[src/rtl/ped_crossing_ctrl.sv]
`default_nettype none
// ============================================================================
// Module      : ped_crossing_ctrl
// Description : Pedestrian WALK / flashing DONT_WALK sequencer gated by the
//               vehicle RED interval of the upstream traffic light FSM.
// Revision    : 1.0 - initial release
// ============================================================================
module ped_crossing_ctrl #(
    parameter int WALK_TICKS  = 4,
    parameter int FLASH_TICKS = 3
) (
    input  logic       clk,
    input  logic       reset,
    input  logic [2:0] light,
    input  logic       tick,
    input  logic       ped_btn,
    output logic       walk,
    output logic       dont_walk,
    output logic [3:0] countdown,
    output logic       req_pending,
    output logic       req_ack,
    output logic       abort,
    output logic       fault
);

    localparam logic [1:0] c_ST_IDLE  = 2'd0;
    localparam logic [1:0] c_ST_WALK  = 2'd1;
    localparam logic [1:0] c_ST_FLASH = 2'd2;

    localparam logic [2:0] c_RED    = 3'b100;
    localparam logic [2:0] c_GREEN  = 3'b001;
    localparam logic [2:0] c_YELLOW = 3'b010;

    localparam logic [3:0] c_WALK_LOAD  = 4'(WALK_TICKS);
    localparam logic [3:0] c_FLASH_LOAD = 4'(FLASH_TICKS);

    logic       r_s1, r_s2, r_s3;
    logic [2:0] r_light_q;
    logic [1:0] r_state;
    logic [3:0] r_cnt;
    logic       r_flash_ph;
    logic       r_req_pending;
    logic       r_req_ack;
    logic       r_abort;
    logic       r_fault;
    logic       r_walk;
    logic       r_dont_walk;

    logic       w_press;
    logic       w_is_red;
    logic       w_illegal;
    logic       w_red_entry;
    logic [1:0] w_state_nxt;
    logic [3:0] w_cnt_nxt;
    logic       w_ph_nxt;
    logic       w_ack_nxt;
    logic       w_abort_nxt;
    logic       w_walk_nxt;
    logic       w_dont_walk_nxt;

    assign w_press     = r_s2 & ~r_s3;
    assign w_is_red    = (light == c_RED);
    assign w_illegal   = (light != c_RED) && (light != c_GREEN) && (light != c_YELLOW);
    assign w_red_entry = w_is_red && (r_light_q != c_RED) && !w_illegal;

    // Leaving RED (including any illegal code) preempts tick-driven countdown.
    always_comb begin
        w_state_nxt = r_state;
        w_cnt_nxt   = r_cnt;
        w_ph_nxt    = r_flash_ph;
        w_ack_nxt   = 1'b0;
        w_abort_nxt = 1'b0;
        case (r_state)
            c_ST_IDLE: begin
                if (w_red_entry && r_req_pending) begin
                    w_state_nxt = c_ST_WALK;
                    w_cnt_nxt   = c_WALK_LOAD;
                    w_ack_nxt   = 1'b1;
                end
            end
            c_ST_WALK: begin
                if (!w_is_red) begin
                    w_state_nxt = c_ST_IDLE;
                    w_cnt_nxt   = 4'd0;
                    w_ph_nxt    = 1'b0;
                    w_abort_nxt = 1'b1;
                end else if (tick) begin
                    if (r_cnt == 4'd1) begin
                        w_state_nxt = c_ST_FLASH;
                        w_cnt_nxt   = c_FLASH_LOAD;
                        w_ph_nxt    = 1'b1;
                    end else begin
                        w_cnt_nxt = r_cnt - 4'd1;
                    end
                end
            end
            c_ST_FLASH: begin
                if (!w_is_red) begin
                    w_state_nxt = c_ST_IDLE;
                    w_cnt_nxt   = 4'd0;
                    w_ph_nxt    = 1'b0;
                    w_abort_nxt = 1'b1;
                end else if (tick) begin
                    if (r_cnt == 4'd1) begin
                        w_state_nxt = c_ST_IDLE;
                        w_cnt_nxt   = 4'd0;
                        w_ph_nxt    = 1'b0;
                    end else begin
                        w_cnt_nxt = r_cnt - 4'd1;
                        w_ph_nxt  = ~r_flash_ph;
                    end
                end
            end
            default: begin
                w_state_nxt = c_ST_IDLE;
                w_cnt_nxt   = 4'd0;
                w_ph_nxt    = 1'b0;
            end
        endcase

        w_walk_nxt      = (w_state_nxt == c_ST_WALK);
        w_dont_walk_nxt = (w_state_nxt == c_ST_IDLE) ||
                          ((w_state_nxt == c_ST_FLASH) && w_ph_nxt);
    end

    always_ff @(posedge clk or posedge reset) begin
        if (reset) begin
            r_s1          <= 1'b0;
            r_s2          <= 1'b0;
            r_s3          <= 1'b0;
            r_light_q     <= 3'b000;
            r_state       <= c_ST_IDLE;
            r_cnt         <= 4'd0;
            r_flash_ph    <= 1'b0;
            r_req_pending <= 1'b0;
            r_req_ack     <= 1'b0;
            r_abort       <= 1'b0;
            r_fault       <= 1'b0;
            r_walk        <= 1'b0;
            r_dont_walk   <= 1'b1;
        end else begin
            r_s1          <= ped_btn;
            r_s2          <= r_s1;
            r_s3          <= r_s2;
            r_light_q     <= light;
            r_state       <= w_state_nxt;
            r_cnt         <= w_cnt_nxt;
            r_flash_ph    <= w_ph_nxt;
            // A press landing on the grant edge stays pending.
            r_req_pending <= w_press | (r_req_pending & ~w_ack_nxt);
            r_req_ack     <= w_ack_nxt;
            r_abort       <= w_abort_nxt;
            r_fault       <= w_illegal;
            r_walk        <= w_walk_nxt;
            r_dont_walk   <= w_dont_walk_nxt;
        end
    end

    assign walk        = r_walk;
    assign dont_walk   = r_dont_walk;
    assign countdown   = r_cnt;
    assign req_pending = r_req_pending;
    assign req_ack     = r_req_ack;
    assign abort       = r_abort;
    assign fault       = r_fault;

endmodule
`default_nettype wire
[config.mk]
export PLATFORM = ihp-sg13g2
export DESIGN_NAME = ped_crossing_ctrl
export DESIGN_NICKNAME = d
export VERILOG_FILES = /design/src/rtl/ped_crossing_ctrl.sv
export SDC_FILE = /design/constraint.sdc
export NUM_CORES = 1
export LEC_CHECK = 0
export BUFFER_PORTS_ARGS = -buffer_cell sg13g2_buf_2
export CORE_AREA = 25 25 88 91
export DETAILED_ROUTE_END_ITERATION = 8
export DIE_AREA = 0 0 113 116
export GPL_TIMING_DRIVEN = 1
export HOLD_SLACK_MARGIN = 0.02
export PLACE_DENSITY = 0.69
export SLEW_MARGIN = 0
export SYNTH_ARGS = -nofsm -noshare
export SYNTH_HDL_FRONTEND = slang
export SYNTH_SLANG_ARGS = --single-unit
[constraint.sdc]
create_clock -name clk -period 1.1 [get_ports clk]
set_input_delay 0.055 -clock clk [delete_from_list [all_inputs] [get_ports clk]]
set_output_delay 0.055 -clock clk [all_outputs]
set_load 0.05 [all_outputs]
# Word level (Yosys, flattened, before mapping)

Cells that the tools add are included.

Register bits: 19
Input port bits: 7
Logic and storage cells: 72

Add/sub/neg operators: 1
Eq/ne operators: 13
Mux-type cells: 27
Bitwise gates (word level): 6
Reductions and logical operators: 12

Operators with widths:

| operator                                            | number |
|---|---|
| 2-to-1 mux 4 bit                                    | 7 |
| 2-to-1 mux 2 bit                                    | 7 |
| != test 3 bit, second input constant                | 4 |
| one-hot mux 4 bit (3 select lines)                  | 1 |
| 2-to-1 mux 1 bit                                    | 10 |
| logical AND 1 bit                                   | 6 |
| one-hot mux 2 bit (3 select lines)                  | 1 |
| equality test 2 x 1 -> 1 bit, second input constant | 2 |
| equality test 2 bit, second input constant          | 2 |
| equality test 4 x 1 -> 1 bit, second input constant | 1 |
| logical NOT 2 bit                                   | 2 |
| subtractor 4 x 1 -> 4 bit, second input constant    | 1 |
| equality test 3 bit, second input constant          | 1 |
| != test 3 x 1 -> 1 bit, second input constant       | 1 |
| != test 3 x 2 -> 1 bit, second input constant       | 1 |
| inverter 1 bit                                      | 3 |
| one-hot mux 1 bit (3 select lines)                  | 1 |
| AND reduction 3 bit                                 | 1 |
| bitwise AND 1 bit                                   | 2 |
| != test 2 bit, second input constant                | 1 |
| OR reduction 2 bit                                  | 1 |
| logical NOT 1 bit                                   | 1 |
| logical OR 1 bit                                    | 1 |
| OR 1 bit                                            | 1 |

# Depth between registers and ports, before layout

Gate-level depths: netlist (run 1).

Depth after elaboration: 11
Gate-level depth with buffers: 6
Gate-level depth less buffers: 5

# Least setup slack after synthesis (run 1)

OpenSTA, ideal clock, no wires.

Path type: reg-to-reg
From: register, netlist name walk
To: register r_cnt[2] (netlist: countdown[2])
Setup time: 126 ps
Arrival: 889 ps
Data required time: 974 ps
Slack: 86 ps
Stages on the path, launching flop included: 6
Period minus slack after synthesis: 1014 ps
Cells stage by stage: dfrbpq_1 > nor2b_2 > nor2_2 > nor3_2 > or2_1 > a22oi_1

RTL lines:

| element                | line | RTL |
|---|---|---|
| end signal: assignment | 147  | `r_cnt <= w_cnt_nxt;` |
| end: declaration       | 40   | `logic [3:0] r_cnt;` |

# Worst setup path after layout (run 1)

From: register r_cnt[3] (netlist: countdown[3])
To: register r_state[1]

Word-level cells in the longest chain between the ends: 5

Ends and longest elaborated chain:

| element                                    | line    | RTL |
|---|---|---|
| equality test 4 x 1 -> 1 bit (*)           | 88, 104 |  |
| 2-to-1 mux 2 bit, on equally long branches | 104, 88 |  |
| 2-to-1 mux 2 bit, on equally long branches | 103, 87 |  |
| 2-to-1 mux 2 bit, on equally long branches | 98, 82  |  |
| one-hot mux 2 bit (3 select lines) (*)     | 73      | `case (r_state)` |
| named net w_state_nxt[1]                   | 53      | `logic [1:0] w_state_nxt;` |
| end signal: assignment                     | 132     | `r_state <= c_ST_IDLE;` |
| end signal: assignment                     | 146     | `r_state <= w_state_nxt;` |
| end: declaration                           | 39      | `logic [1:0] r_state;` |

The timed path passes the listed nets; every way through them passes the cells marked *.
A chain may end at the register's enable or synchronous reset.

==> results of run 1 <==
how the worst max path moves through the flow:
stage,start,end,slack (ps),depth (start not counted)
2_1_floorplan,walk,countdown[2],90,5
3_3_place_gp,light[0],countdown[2],130,7
3_5_place_dp,light[0],r_flash_ph,130,7
4_1_cts,light[2],r_flash_ph,30,8
5_1_grt,countdown[3],r_state[1],-20,5
6_report,countdown[3],r_state[1],70,5
sequential cells by signal, summed over array words and instances (netlist names):
register	count
countdown	4
r_light_q	3
abort	1
dont_walk	1
fault	1
r_flash_ph	1
r_s1	1
r_s2	1
r_s3	1
r_state	1
req_ack	1
req_pending	1
walk	1
stage by stage:
| step | area [µm²] | worst slack [ps] | utilization |
|---|---|---|---|
| 3_5_place_dp | 1750 | 128 | 0.437 |
| 6_report | 1890 | 73.7 | 0.471 |
| 4_1_cts | 1870 | 25.6 | 0.467 |
| 5_1_grt | 1890 | -20.4 | 0.471 |
| 3_3_place_gp | 1750 | 133 | 0.437 |
| 2_1_floorplan | 1590 | 85.7 | - |
critical path: stages (launching register included):
cell      delay, ps
dfrbpq_1        220
nor3_1          190
nand3_1         230
nor2_1          110
a22oi_1          90
nor2_1           70
layout make-up:
class,count,area (µm²)
Clock inverter,2,10.9
Multi-Input combinational cell,61,622
Inverter,11,59.9
Clock buffer,5,45.4
Fill cell,245,2120
Sequential cell,18,882
Timing Repair Buffer,27,269
routing by layer:
| layer | vias to the layer above | global-route usage |
|---|---|---|
| Metal5 | - | 0 |
| Metal2 | 278 | 0.0812 |
| Metal1 | 390 | - |
| Metal3 | 16 | 0.0389 |
| Metal4 | 0 | 0 |
power breakdown:
| part | switching, µW | internal (µW) | total (µW) |
|---|---|---|---|
| registers | 17.8 | 923 | 941 |
| logic | 125 | 67.9 | 193 |
| clock network | 137 | 95.7 | 233 |
| total | 280 | 1090 | 1370 |
cells in the final DEF (no fill, tap or decap):
| cell type | Yosys | routed |
|---|---|---|
| buf_2 | 0 | 21 |
| o21ai_1 | 13 | 13 |
| nor2b_2 | 1 | 1 |
| nand3b_1 | 2 | 2 |
| nor3_1 | 3 | 3 |
| nor2b_1 | 1 | 1 |
| dfrbpq_1 | 18 | 18 |
| buf_1 | 0 | 6 |
| nor4_2 | 2 | 2 |
| dlygate4sd3_1 | 0 | 4 |
| or2_2 | 0 | 1 |
| nand3_1 | 2 | 2 |
| buf_4 | 0 | 1 |
| nor2_1 | 11 | 11 |
| and3_1 | 1 | 1 |
| xnor2_1 | 1 | 1 |
| nand2b_1 | 1 | 1 |
| nand2_1 | 4 | 4 |
| nor2_2 | 1 | 1 |
| inv_1 | 11 | 13 |
| a21oi_1 | 2 | 2 |
| a22oi_1 | 6 | 6 |
| or3_1 | 1 | 1 |
| nor3_2 | 3 | 3 |
| nand2b_2 | 1 | 1 |
| and2_1 | 1 | 1 |
| xor2_1 | 1 | 1 |
| or2_1 | 3 | 2 |
what timing repair did:
item                                    CTS  global route
endpoints found under the setup margin    0             3
gates resized for setup                   0             2
hold buffers                              4             0
setup buffers                             0             1
hold endpoints to repair                  4             0
kinds of logic after synthesis:
kind of cell              Yosys count  synth area share
and+or+nand+nor                    38             0.246
xor gates and xnor gates            2            0.0183
AOI/OAI and AO/OA                  21             0.127
DFF                                18             0.556
buffers and inverters              12            0.0526
==> run_results.csv, run 1 <==
group,metric,value,unit
timing,worst_hold_slack,103,ps
worst_setup_path,worst-r2r-cell-count,5,
clock_network,cts_tree,"done",
cells_and_area,antenna-diode-count,0,
hold_path,min_path_cells,3,
hold_path,hp-start,"tick",
synth,syn_nets,98,
timing,finalMaxSlewViolations,0,
route,via_per_inst,5.52,
timing,tightest_slew,218,ps
timing,fanout_violations,0,
placed_design,dp.cells,112,
synth,synth.area.top_cells,"dfrbpq_1 56%, o21ai_1 7.4%, nor2_1 5.0%",
synth,synth_area_per_cell,17.4,µm²
floorplanning,initial_utilization,0.395,
route,drt_iter0_markers,46,
pwr,powerDensity,724,mW/mm²
worst_setup_path,crit_path_start_kind,"flip-flop",
worst_setup_path,crit_fanout,5,
global_route,antenna_found_initial,0,
worst_setup_path,crit_type,"reg2reg",
timing,setup-violations-final,0,
placed_design,hpwlAfterDp,2020,µm
hold_path,hold_class,"in2reg",
cells_and_area,drive_above_1_share,0.250,
route,wl_per_cell,20.9,µm
route,drt-pass1-iter-count,4,
route,num_vias,684,
floorplanning,die_h,116,µm
timing,slew_headroom,0.913,
clock_network,cts_buffer_depth,2,
worst_setup_path,r2r_end,"r_state[1]",
cells_and_area,final-instance-count-excl-fill,124,
hold_path,holdPathEnd,"countdown[0]",
timing,fmax,0.974,GHz
pwr,ir_drop,3.42,mV
timing,setup_tns,0,ps
timing,skew,9.76,ps
synth,synth_top_cell_area_share,0.556,
worst_setup_path,end_kind,"flip-flop",
global_route,grt-ovfl-total,0,
route,metal4_length,90,µm
placed_design,gp_congestion,0.482,
clock_network,cts_buffers,5,
placed_design,port_buffers,16,
pwr,finalPower,1370,µW
route,wl_metal3,956,µm
timing,finalHoldViolCount,0,
floorplanning,core_region_area,0.00401,mm²
clock_network,root_buffer,"buf_2",
global_route,grt_pass1_wl,4150,µm
synth,post-synth-top-count-cell,"dfrbpq_1",
floorplanning,rows,17,
route,top_layer_used,"Metal4",
worst_setup_path,cp.required,1170,ps
cells_and_area,nets,131,
synth,yosysTopAreaCell,"dfrbpq_1",
route,metal2_length,1550,µm
synth,synth.ff_latch_count,18,
job,maxCapViolations,0,
worst_setup_path,ff2ff_setup_slack,70,ps
synth,synth_common_cells,"18 x dfrbpq_1, 13 x o21ai_1, 11 x inv_1, 11 x nor2_1, 6 x a22oi_1",
route,antenna_left,0,
floorplanning,die_w,113,µm
clock_network,clk_latency,180,ps
run_status,status,"completed",
timing,min_period,1030,ps
synth,synth_ff_type,"dfrbpq_1",
timing,min_period_over_period,0.933,
global_route,grt_usage,0.0290,
clock_network,clkTransAtPathRegs,60,ps
synth,yosysSeqAreaShare,0.556,
route,routed_wl,2590,µm
cells_and_area,syn2layout_area_growth,19.1,%
clock_network,cts_sinks,18,
worst_setup_path,timing.rr.start,"countdown[3]",
synth,ys.warnings.count,1,
pwr,p_leak,0.139,µW
route,drc,0,
global_route,grt_pass1_vias,669,
synth,yosysUniqueCellTypes,24,
synth,synthCells,91,
clock_network,htree_levels,2,
global_route,grt_max_degree,9,
floorplanning,dieArea,0.0131,mm²
worst_setup_path,cp_data_arrival_time,1090,ps
synth,synth_area,0.00159,mm²
floorplanning,taps,0,
floorplanning,ioPinCount,17,
Power figures use the tool's default switching activity.
==> inputs of run 2 (changes only) <==
--- a/config.mk
+++ b/config.mk
@@ -6,9 +6,9 @@
 export NUM_CORES = 1
 export LEC_CHECK = 0
 export BUFFER_PORTS_ARGS = -buffer_cell sg13g2_buf_2
-export CORE_AREA = 25 25 88 91
+export CORE_AREA = 24 24 87 90
 export DETAILED_ROUTE_END_ITERATION = 8
-export DIE_AREA = 0 0 113 116
+export DIE_AREA = 0 0 111 114
 export GPL_TIMING_DRIVEN = 1
 export HOLD_SLACK_MARGIN = 0.02
 export PLACE_DENSITY = 0.69
==> run_results.csv, run 2 (synthesis gave the netlist of run 1 again) <==
group,metric,value,unit
run_status,status,"completed",
global_route,grt_max_degree,9,
worst_setup_path,critPathMaxStageDelay,360,ps
route,wl_per_cell,22.2,µm
timing,fmax,0.980,GHz
worst_setup_path,cp.required,1160,ps
floorplanning,ioPinCount,17,
cells_and_area,final_common_cell,"buf_2",
floorplanning,dieArea,0.0127,mm²
clock_network,root_buffer,"buf_2",
placed_design,gp_congestion,0.487,
floorplanning,die_w,111,µm
cells_and_area,final_cell_mix,"22 x buf_2, 18 x dfrbpq_1, 13 x inv_1, 13 x o21ai_1, 11 x nor2_1",
worst_setup_path,ff2ff_setup_slack,120,ps
timing,setup-violations-final,0,
cells_and_area,nets,131,
cells_and_area,design_area,0.00188,mm²
route,via_per_inst,5.72,
route,drt-pass1-iter-count,4,
floorplanning,die_h,114,µm
worst_setup_path,crit_family,"buffers and inverters",
timing,finalHoldViolCount,0,
worst_setup_path,crit_path_start_kind,"input pin",
timing,min_period_over_period,0.928,
worst_setup_path,crit_path_frequent_cell,"buf_2",
floorplanning,taps,0,
clock_network,postCtsSetupRepairBufs,0,
global_route,grt_pass1_vias,740,
global_route,grt_pass1_wl,4610,µm
global_route,grt_usage,0.0339,
timing,fanout_violations,0,
worst_setup_path,cp_data_arrival_time,1080,ps
job,maxCapViolations,0,
pwr,powerDensity,726,mW/mm²
pwr,ir_drop,4.19,mV
route,antenna_left,0,
route,drc,0,
cells_and_area,drive_above_1_share,0.250,
clock_network,cts_tree,"done",
timing,tightest_slew,234,ps
placed_design,port_buffers,16,
worst_setup_path,crit_type,"in2reg",
clock_network,cts_buffers,5,
timing,finalMaxSlewViolations,0,
clock_network,clk_latency,190,ps
worst_setup_path,worstPathCellList,"dlygate4sd3_1 > buf_2 > or2_2 > buf_2 > or3_1 > o21ai_1",
global_route,grt-ovfl-total,0,
route,routed_wl,2750,µm
pwr,p_leak,0.126,µW
pwr,finalPower,1370,µW
floorplanning,initial_utilization,0.417,
worst_setup_path,end_kind,"flip-flop",
timing,min_period,1020,ps
placed_design,dp.cells,113,
timing,setup_tns,0,ps
placed_design,dpl_cell_area,0.00176,mm²
route,num_vias,709,
route,drt_iter0_markers,28,
floorplanning,core_region_area,0.00380,mm²
worst_setup_path,path_buf_inv,3,
clock_network,cts_buffer_depth,2,
timing,rsz0062_at_grt,"no",
timing,slew_headroom,0.907,
cells_and_area,antenna-diode-count,0,
hold_path,hold_class,"in2reg",
timing,worst_hold_slack,103,ps
cells_and_area,syn2layout_area_growth,18.8,%
clock_network,cts_sinks,18,
placed_design,hpwlAfterDp,2130,µm
global_route,antenna_found_initial,0,
worst_setup_path,slowest_stage,"dlygate4sd3_1",
cells_and_area,final-instance-count-excl-fill,124,
worst_setup_path,crit_fanout,6,
clock_network,clkTransAtPathRegs,50,ps
cells_and_area,largest_register_ffs,4,
clock_network,htree_levels,2,
timing,skew,4.63,ps
floorplanning,rows,16,
==> run 2: worst paths after layout <==
| check | depth (start not counted) | end | from |
|---|---|---|---|
| max | 6 | countdown[1] | light[1] |
| min | 3 | countdown[0] | tick |
| max reg2reg | 5 | r_state[1] | countdown[3] |
| min reg2reg | 0 | r_s2 | r_s1 |
| max in group asynchronous | 3 | r_flash_ph | reset |
| min in group asynchronous | 2 | r_state[1] | reset |
==> run 2: report_power, final <==
group	switching, µW	internal [µW]
Clock	135	95.5
Sequential	16.8	923
Combinational	129	67.5
Total	281	1090
==> run 2: final cells by class <==
type	instances	area, µm²
multi-input combinational	61	622
clock buffer	5	45.4
fill	236	1920
timing repair buffer	27	263
sequential	18	882
inverter	11	59.9
clock inverter	2	10.9
==> run 2: through the flow <==
step / utilization / setup slack [ps]
after floorplan: - / 85.7
after global placement: 0.462 / 116
after detailed placement: 0.462 / 107
after CTS: 0.494 / 40.2
after global routing: 0.495 / 17.4
final: 0.495 / 79.4
==> run 2: repair_timing <==
action,in CTS,in global routing
hold buffers,4,0
resized for setup,0,2
endpoints found under the setup margin,0,1
endpoints found under the hold margin,4,0
==> run 2: worst reg2reg max path, stage by stage (launching register included) <==
cell and delay, ps:
dfrbpq_1 230, nor3_1 160, nand3_1 210, nor2_1 100, a22oi_1 90, nor2_1 60
==> run 2: layer usage <==
metal	global-route usage	wire length, µm
Metal5	0	0
Metal4	0	53
Metal3	0.0512	1120
Metal2	0.0899	1580
==> inputs of run 3 (changes only) <==
--- a/config.mk
+++ b/config.mk
@@ -11,7 +11,7 @@
 export DIE_AREA = 0 0 111 114
 export GPL_TIMING_DRIVEN = 1
 export HOLD_SLACK_MARGIN = 0.02
-export PLACE_DENSITY = 0.69
+export PLACE_DENSITY = 0.72
 export SLEW_MARGIN = 0
 export SYNTH_ARGS = -nofsm -noshare
 export SYNTH_HDL_FRONTEND = slang
==> constraint.sdc (replaced) <==
create_clock -name clk -period 0.9 [get_ports clk]
set_input_delay 0.045 -clock clk [delete_from_list [all_inputs] [get_ports clk]]
set_output_delay 0.045 -clock clk [all_outputs]
set_load 0.05 [all_outputs]
==> run_results.csv, run 3 (synthesis gave the netlist of run 1 again) <==
group,metric,value,unit
clock_network,htree_levels,2,
floorplanning,rows,16,
route,drt-pass1-iter-count,4,
route,metal4_length,71,µm
global_route,grt_usage,0.0349,
worst_setup_path,worstPathCellList,"nor2b_2 > nor2_2 > o21ai_1 > nand3_1 > o21ai_1",
timing,slew_headroom,0.930,
worst_setup_path,crit_path_start_kind,"flip-flop",
pwr,powerDensity,852,mW/mm²
clock_network,cts_sinks,18,
worst_setup_path,cp_data_arrival_time,920,ps
cells_and_area,design_area,0.00201,mm²
pwr,clkPwrFrac,0.170,
cells_and_area,final-instance-count-excl-fill,135,
worst_setup_path,critPathMaxStageDelay,210,ps
cells_and_area,fill_cells,225,
worst_setup_path,crit_path_frequent_cell,"o21ai_1",
worst_setup_path,cp.required,960,ps
run_status,status,"completed",
job,maxCapViolations,0,
timing,fmax,1.16,GHz
worst_setup_path,slowest_stage,"dfrbpq_2",
clock_network,cts_tree,"done",
placed_design,dp.cells,119,
pwr,combPwrFrac,0.154,
timing,rsz0062_at_grt,"yes",
floorplanning,die_h,114,µm
route,antenna_left,0,
pwr,power.net_switching,360,µW
cells_and_area,final_common_cell,"buf_2",
clock_network,root_buffer,"buf_2",
route,wl_metal3,1180,µm
floorplanning,core_region_area,0.00380,mm²
floorplanning,taps,0,
route,routed_wl,2990,µm
cells_and_area,syn2layout_area_growth,26.5,%
worst_setup_path,crit_fanout,5,
cells_and_area,antenna-diode-count,0,
timing,finalMaxSlewViolations,0,
hold_path,hp-start,"light[1]",
route,num_vias,760,
timing,tightest_slew,176,ps
cells_and_area,drive_above_1_share,0.319,
clock_network,clkTransAtPathRegs,50,ps
floorplanning,ioPinCount,17,
worst_setup_path,end_kind,"flip-flop",
worst_setup_path,timing.rr.start,"walk",
timing,setup-violations-final,0,
cells_and_area,multi_input_area,637,µm²
route,wl_per_cell,22.1,µm
floorplanning,initial_utilization,0.417,
worst_setup_path,crit_family,"simple AND/OR/NAND/NOR gates",
worst_setup_path,path_buf_inv,0,
hold_path,hold_class,"in2reg",
global_route,grt_pass1_wl,4620,µm
global_route,grt_pass1_vias,734,
placed_design,hpwlAfterDp,2260,µm
timing,fanout_violations,0,
global_route,antenna_found_initial,0,
placed_design,port_buffers,16,
cells_and_area,nets,142,
worst_setup_path,crit_type,"reg2reg",
pwr,intPower,1350,µW
pwr,power_frac_seq,0.675,
route,via_per_inst,5.63,
worst_setup_path,critPathLaunch,"walk",
route,drt_iter0_markers,40,
clock_network,cts_buffer_depth,2,
timing,finalHoldViolCount,0,
floorplanning,die_w,111,µm
timing,min_period,860,ps
clock_network,cts_buffers,5,
timing,skew,7.11,ps
cells_and_area,final_cell_mix,"24 x buf_2, 13 x inv_1, 13 x o21ai_1, 13 x buf_1, 12 x dfrbpq_1",
route,drc,0,
global_route,grt_max_degree,9,
cells_and_area,regArea,893,µm²
cells_and_area,largest_register_ffs,4,
route,metal2_length,1730,µm
pwr,ir_drop,5.64,mV
timing,min_period_over_period,0.955,
floorplanning,dieArea,0.0127,mm²
timing,worst_hold_slack,45.2,ps
global_route,grt-ovfl-total,0,
clock_network,clk_latency,190,ps
placed_design,dpl_cell_area,0.00183,mm²
pwr,p_leak,0.122,µW
placed_design,gp_congestion,0.503,
pwr,switching_share,0.211,
-- run 3: cell types whose count changed in the layout (fill, tap and decap cells not counted), sizes merged --
cell	change
buf	+11
-- run 3: layer usage --
layer,vias to the layer above,share of wire,track usage
Metal5,-,0,0
Metal4,0,0.024,0
Metal3,18,0.40,0.0534
Metal2,332,0.58,0.0914
Metal1,410,-,-
-- run 3: power groups by stage --
stage | Combinational [µW] | Sequential, µW | Clock (µW)
after floorplan | 92.7 | 1230 | 0
after global placement | 235 | 1170 | 0
after detailed placement | 241 | 1170 | 0
after CTS | 254 | 1160 | 300
after global routing | 286 | 1160 | 340
final | 264 | 1160 | 291
-- run 3: cell type report --
class,count,area share
Clock inverter,2,0.00542
Multi-Input combinational cell,61,0.317
Clock buffer,5,0.0226
Inverter,11,0.0298
Sequential cell,18,0.445
Timing Repair Buffer,38,0.180
-- run 3: repair_timing --
action,in CTS,in global routing
setup buffers,0,5
hold buffers,4,0
pin swaps,0,3
endpoints found under the hold margin,4,0
resized for setup,1,5
setup endpoints to repair,2,5
-- run 3: worst paths after layout --
check,endpoint,slack (ps),cells after the start
min,fault,50,2
min reg2reg,r_s2,200,0
min in group asynchronous,walk,200,2
max in group asynchronous,countdown[0],510,3
max,countdown[0],40,5
max reg2reg,countdown[0],40,5
-- run 3: metrics by stage --
step	TNS, ps	worst slack [ps]	util	power, µW
2_1_floorplan	-6.75	-6.75	-	1320
5_1_grt	-116	-41.9	0.528	1780
3_3_place_gp	0	38.9	0.480	1400
6_report	0	40.1	0.528	1710
3_5_place_dp	-1.03	-1.03	0.480	1410
4_1_cts	0	2.79	0.514	1710
-- run 3: worst reg2reg max path, stage by stage (launching register included) --
cell	delay [ps]
dfrbpq_2	210
nor2b_2	150
nor2_2	90
o21ai_1	110
nand3_1	100
o21ai_1	60
